### src/rtl/priority_encoder_rr.sv
// priority_encoder_rr: registered N-to-W priority encoder with a
// valid/ready output slot and fixed or round-robin selection.
module priority_encoder_rr #(
    parameter int N       = 8,
    parameter int W       = $clog2(N),
    parameter int RR_MODE = 0
) (
    input  logic         clk,
    input  logic         reset,
    input  logic         enable,
    input  logic [N-1:0] d,
    input  logic         ready,
    output logic [W-1:0] y,
    output logic         valid,
    output logic         multi
);

    logic [W-1:0] ptr;
    logic [W-1:0] ptr_nxt;
    logic [W-1:0] sel;
    logic [W-1:0] sel_top;
    logic [W-1:0] sel_hi;
    logic [W-1:0] sel_lo;
    logic         found_hi;
    logic         load;
    logic         many;

    // A new vector is taken only when the output slot is free or
    // is being emptied by the consumer in this same cycle.
    assign load = enable && (|d) && (!valid || ready);

    // Clearing the lowest set bit leaves something iff 2+ bits set.
    assign many = |(d & (d - N'(1)));

    // Candidates: highest set bit; lowest set bit at/above ptr;
    // lowest set bit overall (used when the scan wraps past N-1).
    always_comb begin
        sel_top  = '0;
        sel_hi   = '0;
        sel_lo   = '0;
        found_hi = 1'b0;
        for (int i = 0; i < N; i++) begin
            if (d[i]) begin
                sel_top = W'(i);
            end
        end
        for (int i = N - 1; i >= 0; i--) begin
            if (d[i]) begin
                sel_lo = W'(i);
                if (i >= int'(ptr)) begin
                    sel_hi   = W'(i);
                    found_hi = 1'b1;
                end
            end
        end
    end

    assign sel = (RR_MODE != 0)
               ? (found_hi ? sel_hi : sel_lo)
               : sel_top;

    // Pointer wraps at N-1 so non-power-of-two N never leaves range.
    assign ptr_nxt = (sel == W'(N - 1)) ? '0 : sel + W'(1);

    // Output slot and round-robin pointer; reset discards any result.
    always_ff @(posedge clk) begin
        if (reset) begin
            y     <= '0;
            valid <= 1'b0;
            multi <= 1'b0;
            ptr   <= '0;
        end else if (load) begin
            y     <= sel;
            valid <= 1'b1;
            multi <= many;
            if (RR_MODE != 0) begin
                ptr <= ptr_nxt;
            end
        end else if (valid && ready) begin
            valid <= 1'b0;
        end
    end

endmodule

### config.mk
export PLATFORM = ihp-sg13g2
export DESIGN_NAME = priority_encoder_rr
export DESIGN_NICKNAME = d
export VERILOG_FILES = /design/src/rtl/priority_encoder_rr.sv
export SDC_FILE = /design/constraint.sdc
export NUM_CORES = 1
export LEC_CHECK = 0
export BUFFER_PORTS_ARGS = -buffer_cell sg13g2_buf_2
export CORE_AREA = 18 18 81 84
export CTS_CLUSTER_DIAMETER = 60
export DETAILED_ROUTE_END_ITERATION = 8
export DIE_AREA = 0 0 99 102
export PLACE_DENSITY = 0.32
export SKIP_LAST_GASP = 1
export SYNTH_ARGS = -nofsm -noshare
export SYNTH_HDL_FRONTEND = slang
export SYNTH_SLANG_ARGS = --single-unit
### constraint.sdc
create_clock -name clk -period 1.4 [get_ports clk]
set_input_delay 0.14 -clock clk [delete_from_list [all_inputs] [get_ports clk]]
set_output_delay 0.14 -clock clk [all_outputs]
set_load 0.02 [all_outputs]
==> metrics, run 1 <==
WS Path Type reg -> reg; Inserted Clock Buffers 3; Final Core Density 20.7%; Clock Sinks 5; hold slack 150 ps; largest net degree at the start of global routing 9; Seq. cell area 245 um^2; Critical Path End Type register; # IOs 17; max incr delay on CP 380 ps; Rel. slew slack 82.8%; area grow syn2layout 30.2%; Netlist cell types 17; area leader, netlist dfrbpq_1; Tcrit/Tclk final 66.4%; DR WL/cell 20.9 um; ys flop type dfrbpq_1; post-route ant nets 0; Worst Path Max Fanout 8; Routed WL 1.42 mm; Multi-input gate area 343 um^2; top cell type's share of synthesized area 38.5%; Post-Syn Instances 45; IO buf count 16; Via Count 355; Seq cells post-synth 5; most frequent cell after synthesis nor2_1; Fillers 302; core area 4010 um^2; max-cap viol count 0; outcome completed; row count 17; power consumption 0.345 mW; CP delay by family, top compound AO/OA/AOI/OAI gates; Buf+Inv Stages, Crit Path 0; HPWL Detailed 1.25 mm; share of cells above drive strength 1 33.8%; total gr overflow 0; Cells after DPL 64; Worst EP required 1420 ps; GRT Resource Usage Total 2.14%; Worst-Skew Late Latency 140 ps; GPL Wtd Cong 0.470; CP Launch Type register; CP max stage cell a221oi_1; diode count 0; Slew @ Worst Pin 431 ps; RSZ-0062 raised after global routing false; Clock H-tree levels 1; CTS root buf buf_2; critical path cell sequence a221oi_1 > nand2_1 > a21oi_2; effective utilization at floorplan 15.9%; HP Class in -> reg; setup TNS 0 ps; NumNets Final 81; Synth Warn # 1; Mapped Area 637 um^2; Tapcell Cnt 0; Layout Cells excl Fill 68; power per standard cell area 416 nW/um^2; largest cells by area after synthesis dfrbpq_1, a221oi_1, nor2_1, nor4_2, o21ai_1; CTS tree built; Avg Cell Area, Syn 14.2 um^2; global-route wire length before repair 2.20 mm; Tmin final 930 ps; vias per cell 5.22; Die Ht 102 um; Die W 99 um; Initial DRT Pass Iterations 3; CP arrival 950 ps; Fmax 1070 MHz; Leak Pwr 199 nW; Commonest cells post-synth nor2_1, dfrbpq_1, inv_1; Setup-failing EPs final 0; vias in the first global route 345; maximum VDD drop 1.07 mV; post_cts resized 0; antenna violations before repair 0; max-fanout violation count 0; CTS clk-pin slew, worst paths 30 ps; Hold Buf Count CTS 0; Max Buffers Root-to-Sink 2; register area share after synthesis 38.5%; Post-CTS Setup Inserts 0; DRC 0; Clock Skew 3.79 ps; DR iter-0 viols 13; Die ar. 10100 um^2; pins over their slew limit 0; final hold viol count 0
[metal layers]
layer,vias to the layer above,GRT usage (%),wire length [um]
Metal2,151,5.64,865
Metal1,204,-,-
Metal3,0,3.16,558
Metal5,-,0,0
Metal4,0,0,0
[report_power, final]
group	internal, mW	switching (mW)
clock network	0.0441	0.0354
logic	0.0239	0.0332
registers	0.204	0.00376
total	0.272	0.0723
[registers in the layout (all words and copies together), names as in the netlist]
name   flops
multi      1
valid      1
y          3
[worst paths after layout]
| kind | start | endpoint | slack [ps] | cells after the start |
|---|---|---|---|---|
| max | valid | y[1] | 470 | 3 |
| min | reset | y[1] | 150 | 2 |
| max reg2reg | valid | y[1] | 470 | 3 |
| min reg2reg | y[1] | y[1] | 320 | 2 |
[metrics by stage]
step | instance area (um^2) | setup WS (ps)
after CTS | 829 | 445
after global placement | 797 | 340
final | 829 | 470
after global routing | 829 | 332
after floorplan | 666 | 604
after detailed placement | 797 | 341
[worst reg2reg max path: cells and delay by family, from the launching register on]
family	cells	stage delay [ps]
compound gates	2	470
flops	1	190
simple gates	1	150
[layout by cell type (no fill, tap or decap)]
master,instances
a221oi_1,4
a22oi_1,1
nand2b_1,2
nand2_1,3
nor3_2,1
inv_1,6
or2_1,1
nor2_1,7
buf_2,19
dfrbpq_1,5
nor3_1,3
tiehi,5
o21ai_1,4
and2_1,1
a21oi_2,1
nor4_2,2
a21oi_1,3
[layout make-up]
cell class | count | share of cell area, %
clock inverters | 1 | 0.656
tie cells | 5 | 4.38
multi-input cells | 33 | 41.4
clock buffers | 3 | 3.28
inverters | 5 | 3.28
flip-flops and latches | 5 | 29.5
repair buffers | 16 | 17.5
[cells by family after synthesis]
family / synth area share [%]
AO/OA/AOI/OAI: 23.1
AND/OR/NAND/NOR: 30.8
other: 1.14
buffers and inverters: 6.55
flip-flops: 38.5
No activity file was read; power rests on OpenSTA's default activity.
==> run 2, diff against run 1 <==
--- a/config.mk
+++ b/config.mk
@@ -5,12 +5,13 @@
 export SDC_FILE = /design/constraint.sdc
 export NUM_CORES = 1
 export LEC_CHECK = 0
+export ABC_AREA = 1
 export BUFFER_PORTS_ARGS = -buffer_cell sg13g2_buf_2
 export CORE_AREA = 18 18 81 84
 export CTS_CLUSTER_DIAMETER = 60
 export DETAILED_ROUTE_END_ITERATION = 8
 export DIE_AREA = 0 0 99 102
-export PLACE_DENSITY = 0.32
+export PLACE_DENSITY = 0.36
 export SKIP_LAST_GASP = 1
 export SYNTH_ARGS = -nofsm -noshare
 export SYNTH_HDL_FRONTEND = slang
==> constraint.sdc (replaced) <==
create_clock -name clk -period 0.8 [get_ports clk]
set_input_delay 0.08 -clock clk [delete_from_list [all_inputs] [get_ports clk]]
set_output_delay 0.08 -clock clk [all_outputs]
set_load 0.02 [all_outputs]
==> metrics, run 2 <==
DRC 0 (unchanged); beginning of the worst register-to-register path valid (unchanged); Tcrit/Tclk final 89.5% (was 66.4%); Routed WL 1.48 mm (was 1.42 mm); outcome completed (unchanged); Metal3 WL post-DR 577 um (was 558 um); CTS tree built (unchanged); row count 17 (unchanged); Inserted Clock Buffers 3 (unchanged); reg2reg path depth 6 (was 3); Seq cells post-synth 5 (unchanged); Die Ht 102 um (unchanged); area grow syn2layout 27.9% (was 30.2%); GPL Wtd Cong 0.470 (about the same); share of cells above drive strength 1 33.7% (was 33.8%); area leader, netlist dfrbpq_1 (unchanged); effective utilization at floorplan 18.5% (was 15.9%); pins over their slew limit 0 (unchanged); Synth Warn # 1 (unchanged); Top reg by flops y (unchanged); RSZ-0062 raised after global routing false (unchanged); register area share after synthesis 33.0% (was 38.5%); Leak Pwr 192 nW (was 199 nW); HP Class in -> reg (unchanged); Mapped Area 742 um^2 (was 637 um^2); dpl cell area 916 um^2 (was 797 um^2); WL Metal4 0 um (unchanged); CTS root buf buf_2 (unchanged); commonest non-fill, non-tap cell in the layout nand2_1 (was buf_2); Critical Path End Type register (unchanged); Clock Skew 2.34 ps (was 3.79 ps); post_cts resized 0 (unchanged); Worst-Skew Late Latency 140 ps (about the same); Netlist cell types 15 (was 17); CP arrival 750 ps (was 950 ps); core area 4010 um^2 (unchanged); Hold Path End valid (was y[1]); max-fanout violation count 0 (unchanged); # IOs 17 (unchanged); CP Launch Type register (unchanged); Cells after DPL 88 (was 64); vias in the first global route 407 (was 345); Commonest cells post-synth nand2_1, inv_1, nor2_2 (was nor2_1, dfrbpq_1, inv_1); Max Buffers Root-to-Sink 2 (unchanged); CTS clk-pin slew, worst paths 40 ps (was 30 ps); DR WL/cell 16.1 um (was 20.9 um); flop2flop setup slack 80 ps (was 470 ps); Layout Cells excl Fill 92 (was 68); Die W 99 um (unchanged); Worst EP required 830 ps (was 1420 ps); max-cap viol count 0 (unchanged); NumNets Final 105 (was 81); IO buf count 16 (unchanged); WL Metal2 899 um (was 865 um); max reg flops 3 (unchanged); registers with the most flip-flops y: 3 flops, multi: 1 flops, valid: 1 flops (unchanged); Fmax 1400 MHz (was 1070 MHz); antenna violations before repair 0 (unchanged); Tapcell Cnt 0 (unchanged); Via Count 386 (was 355); HPWL Detailed 1.27 mm (was 1.25 mm); top cell type's share of synthesized area 33.0% (was 38.5%); largest cells by area after synthesis dfrbpq_1, nand2_1, inv_1, nor2_2, a21oi_1 (was dfrbpq_1, a221oi_1, nor2_1, nor4_2, o21ai_1); Worst Path Max Fanout 4 (was 8); total gr overflow 0 (unchanged); global-route wire length before repair 2.40 mm (was 2.20 mm); Rel. slew slack 94.7% (was 82.8%); largest net degree at the start of global routing 7 (was 9); Setup-failing EPs final 0 (unchanged); ys flop type dfrbpq_1 (unchanged); Post-CTS Setup Inserts 0 (unchanged); post-route ant nets 0 (unchanged); Slew @ Worst Pin 132 ps (was 431 ps); diode count 0 (unchanged); Tmin final 716 ps (was 930 ps); maximum VDD drop 4.87 mV (was 1.07 mV); power per standard cell area 654 nW/um^2 (was 416 nW/um^2); Hold Buf Count CTS 0 (unchanged); fin area 949 um^2 (was 829 um^2); setup TNS 0 ps (unchanged); Initial DRT Pass Iterations 4 (was 3); vias per cell 4.20 (was 5.22); Clock Sinks 5 (unchanged); WS Path Type reg -> reg (unchanged); DR iter-0 viols 9 (was 13); reg2reg end y[1] (unchanged); Die ar. 10100 um^2 (unchanged); Clock H-tree levels 1 (unchanged); hold path start reset (unchanged); WHS Path Cells 2 (unchanged); Avg Cell Area, Syn 10.9 um^2 (was 14.2 um^2); most frequent cell after synthesis nand2_1 (was nor2_1); GRT Resource Usage Total 2.26% (was 2.14%); final hold viol count 0 (unchanged); Post-Syn Instances 68 (was 45); most frequent cells in the layout nand2_1, buf_2, inv_1 (was buf_2, nor2_1, inv_1)
==> run 2: worst max-delay path: stages (launching register included) <==
cell and delay, ps:
dfrbpq_1 180, nand2b_1 90, inv_1 50, nor3_1 140, nand2_1 80, nand2_1 40
nor2_1 30
==> run 2: layout make-up <==
type / count / area, um^2
Timing Repair Buffer: 16 / 145
Multi-Input combinational cell: 47 / 408
Clock buffer: 3 / 27.2
Inverter: 15 / 81.6
Sequential cell: 5 / 245
Fill cell: 299 / 3060
Clock inverter: 1 / 5.44
Tie cell: 5 / 36.3
==> run 2: power by group <==
group | switching, mW | internal [mW] | total (mW)
clock | 0.0624 | 0.0772 | 0.140
sequential | 0.00486 | 0.359 | 0.364
combinational | 0.0667 | 0.0503 | 0.117
==> run 2: per-stage QoR <==
stage	utilization [%]	power, mW	hold WS (ps)	worst slack [ps]
2_1_floorplan	-	0.435	133	98.9
3_3_place_gp	22.9	0.485	201	37.6
4_1_cts	23.7	0.633	48.2	83.4
5_1_grt	23.7	0.659	46.3	5.47
6_report	23.7	0.620	55.3	84.3
3_5_place_dp	22.9	0.486	200	27.0
==> run 2: cells by family (layout without fill, tap and decap cells) <==
family | after synthesis | after routing | synth area share [%]
AO/OA/AOI/OAI | 5 | 5 | 6.11
other | 1 | 5 | 0.978
flip-flops | 5 | 5 | 33.0
AND/OR/NAND/NOR | 42 | 42 | 48.9
buffers and inverters | 15 | 35 | 11.0
==> run 2: worst max path at each step <==
stage	from	end	slack (ps)	cells past startpoint
floorplan	valid	y[1]	100	6
global placement	d[1]	y[0]	40	9
detailed placement	d[1]	y[0]	30	9
CTS	valid	y[1]	80	6
global route	valid	y[1]	5	6
finish	valid	y[1]	80	6
==> run 2: layer usage <==
metal	share of wire [%]	vias up	GRT usage [%]
Metal1	-	243	-
Metal2	61	143	5.64
Metal3	39	0	3.60
Metal4	0	0	0
Metal5	0	-	0
==> run 3, diff against run 2 <==
--- a/config.mk
+++ b/config.mk
@@ -8,10 +8,11 @@
 export ABC_AREA = 1
 export BUFFER_PORTS_ARGS = -buffer_cell sg13g2_buf_2
 export CORE_AREA = 18 18 81 84
-export CTS_CLUSTER_DIAMETER = 60
+export CTS_CLUSTER_DIAMETER = 200
 export DETAILED_ROUTE_END_ITERATION = 8
 export DIE_AREA = 0 0 99 102
 export PLACE_DENSITY = 0.36
+export SETUP_SLACK_MARGIN = 0.3
 export SKIP_LAST_GASP = 1
 export SYNTH_ARGS = -nofsm -noshare
 export SYNTH_HDL_FRONTEND = slang
==> metrics, run 3 (same netlist as run 2, synthesis figures left out) <==
Leak Pwr 182 nW (was 192 nW); Tapcell Cnt 0 (unchanged); Top reg by flops y (unchanged); pins over their slew limit 0 (unchanged); DRC 0 (unchanged); Worst Setup Slack post-DPL 31.6 ps (was 27.0 ps); antenna violations before repair 0 (unchanged); WHS Path Cells 2 (unchanged); Int Pwr 0.526 mW (was 0.486 mW); Clk network pwr share 20.8% (was 22.5%); final hold viol count 0 (unchanged); switching part of the total 21.5% (was 21.6%); Worst Path Max Fanout 4 (unchanged); Max Buffers Root-to-Sink 2 (unchanged); Die Ht 102 um (unchanged); Die W 99 um (unchanged); CP Launch Type register (unchanged); power per standard cell area 603 nW/um^2 (was 654 nW/um^2); largest net degree at the start of global routing 7 (unchanged); most frequent cells in the layout nand2_1, inv_1, buf_2 (was nand2_1, buf_2, inv_1); vias in the first global route 464 (was 407); area grow syn2layout 49.9% (was 27.9%); Rel. slew slack 96.1% (was 94.7%); Via Count 413 (was 386); Clock Skew 4.92 ps (was 2.34 ps); Buf+Inv Stages, Crit Path 1 (unchanged); GRT Resource Usage Total 2.33% (was 2.26%); instance count on the critical path 5 (was 6); max-fanout violation count 0 (unchanged); reg2reg path depth 5 (was 6); DR iter-0 viols 3 (was 9); CTS tree built (unchanged); Worst EP required 820 ps (was 830 ps); row count 17 (unchanged); Clock H-tree levels 1 (unchanged); Fmax 1580 MHz (was 1400 MHz); Psw 0.144 mW (was 0.134 mW); CP max stage cell dfrbpq_2 (was dfrbpq_1); max incr delay on CP 190 ps (was 180 ps); global-route wire length before repair 2.58 mm (was 2.40 mm); commonest non-fill, non-tap cell in the layout nand2_1 (unchanged); Die ar. 10100 um^2 (unchanged); critical path cell sequence nand2b_2 > buf_1 > nand4_1 > nand2_1 > a21oi_2 (was nand2b_1 > inv_1 > nor3_1 > nand2_1 > nand2_1 > nor2_1); registers with the most flip-flops y: 3 flops, multi: 1 flops, valid: 1 flops (unchanged); CTS clk-pin slew, worst paths 30 ps (was 40 ps); Initial DRT Pass Iterations 4 (unchanged); Tcrit/Tclk final 79.0% (was 89.5%); setup TNS 0 ps (unchanged); GPL Wtd Cong 0.470 (about the same); PnR worst setup slack 168 ps (was 84.3 ps); effective utilization at floorplan 18.5% (unchanged); NumNets Final 112 (was 105); vias per cell 4.17 (was 4.20); diode count 0 (unchanged); HP Class in -> reg (unchanged); Hold Buf Count CTS 0 (unchanged); share of cells above drive strength 1 43.4% (was 33.7%); IO buf count 16 (unchanged); post-route ant nets 0 (unchanged); Tmin final 632 ps (was 716 ps); total gr overflow 0 (unchanged); max reg flops 3 (unchanged); Setup-failing EPs final 0 (unchanged); Clock Sinks 5 (unchanged); Routed WL 1.48 mm (about the same); maximum VDD drop 2.09 mV (was 4.87 mV); CP arrival 650 ps (was 750 ps); max-cap viol count 0 (unchanged); outcome completed (unchanged); Slew @ Worst Pin 98.3 ps (was 132 ps); flop2flop setup slack 170 ps (was 80 ps); Critical Path End Type register (unchanged); Comb pwr share 23.4% (was 18.9%); # IOs 17 (unchanged); RSZ-0062 raised after global routing true (was false); WS Path Type reg -> reg (unchanged); Inserted Clock Buffers 3 (unchanged); HPWL Detailed 1.25 mm (was 1.27 mm); power consumption 0.670 mW (was 0.620 mW); CTS root buf buf_2 (unchanged); hold slack 57.3 ps (was 55.3 ps); CP delay by family, top flip-flops (was simple AND/OR/NAND/NOR gates); core area 4010 um^2 (unchanged); dpl cell area 933 um^2 (was 916 um^2); DR WL/cell 14.9 um (was 16.1 um); fin area 1110 um^2 (was 949 um^2); Worst-Skew Late Latency 140 ps (about the same); Reg power frac 55.8% (was 58.6%)
## run 3: what timing repair did
item	in CTS	in global routing
endpoints found under the setup margin	10	10
setup buffers	1	5
pin swaps	1	5
resized for setup	8	7
## run 3: worst paths after layout
path	end	start
worst max-delay path	y[2]	valid
worst min-delay path	valid	reset
worst max register to register	y[2]	valid
worst min register to register	y[2]	y[2]
## run 3: worst reg2reg max path: cells and delay by family, from the launching register on
family | cells | stage delay, ps
DFF | 1 | 190
and+or+nand+nor | 3 | 180
buffers and inverters | 1 | 90
AOI/OAI and AO/OA | 1 | 60
## run 3: area by class of cell
class	count	area, um^2
Fill cell	305	2900
Timing Repair Buffer	23	269
Clock buffer	3	27.2
Clock inverter	1	5.44
Tie cell	5	36.3
Sequential cell	5	254
Inverter	15	83.5
Multi-Input combinational cell	47	437
## run 3: per-stage QoR
step / utilization [%] / instances
2_1_floorplan: - / 72
3_3_place_gp: 23.3 / 89
3_5_place_dp: 23.3 / 89
4_1_cts: 25.9 / 94
5_1_grt: 27.7 / 99
6_report: 27.7 / 99
## run 3: power by group through the flow
| stage | Clock (mW) | Sequential (mW) | Combinational [mW] |
|---|---|---|---|
| detailed placement | 0 | 0.368 | 0.121 |
| global route | 0.167 | 0.374 | 0.175 |
| CTS | 0.147 | 0.373 | 0.144 |
| finish | 0.140 | 0.374 | 0.157 |
| global placement | 0 | 0.368 | 0.121 |
| floorplan | 0 | 0.379 | 0.0585 |
## run 3: metal layers
metal   GRT usage, %  routed length [um]
Metal2          5.92                 858
Metal5             0                   0
Metal3          3.60                 617
Metal4             0                   0
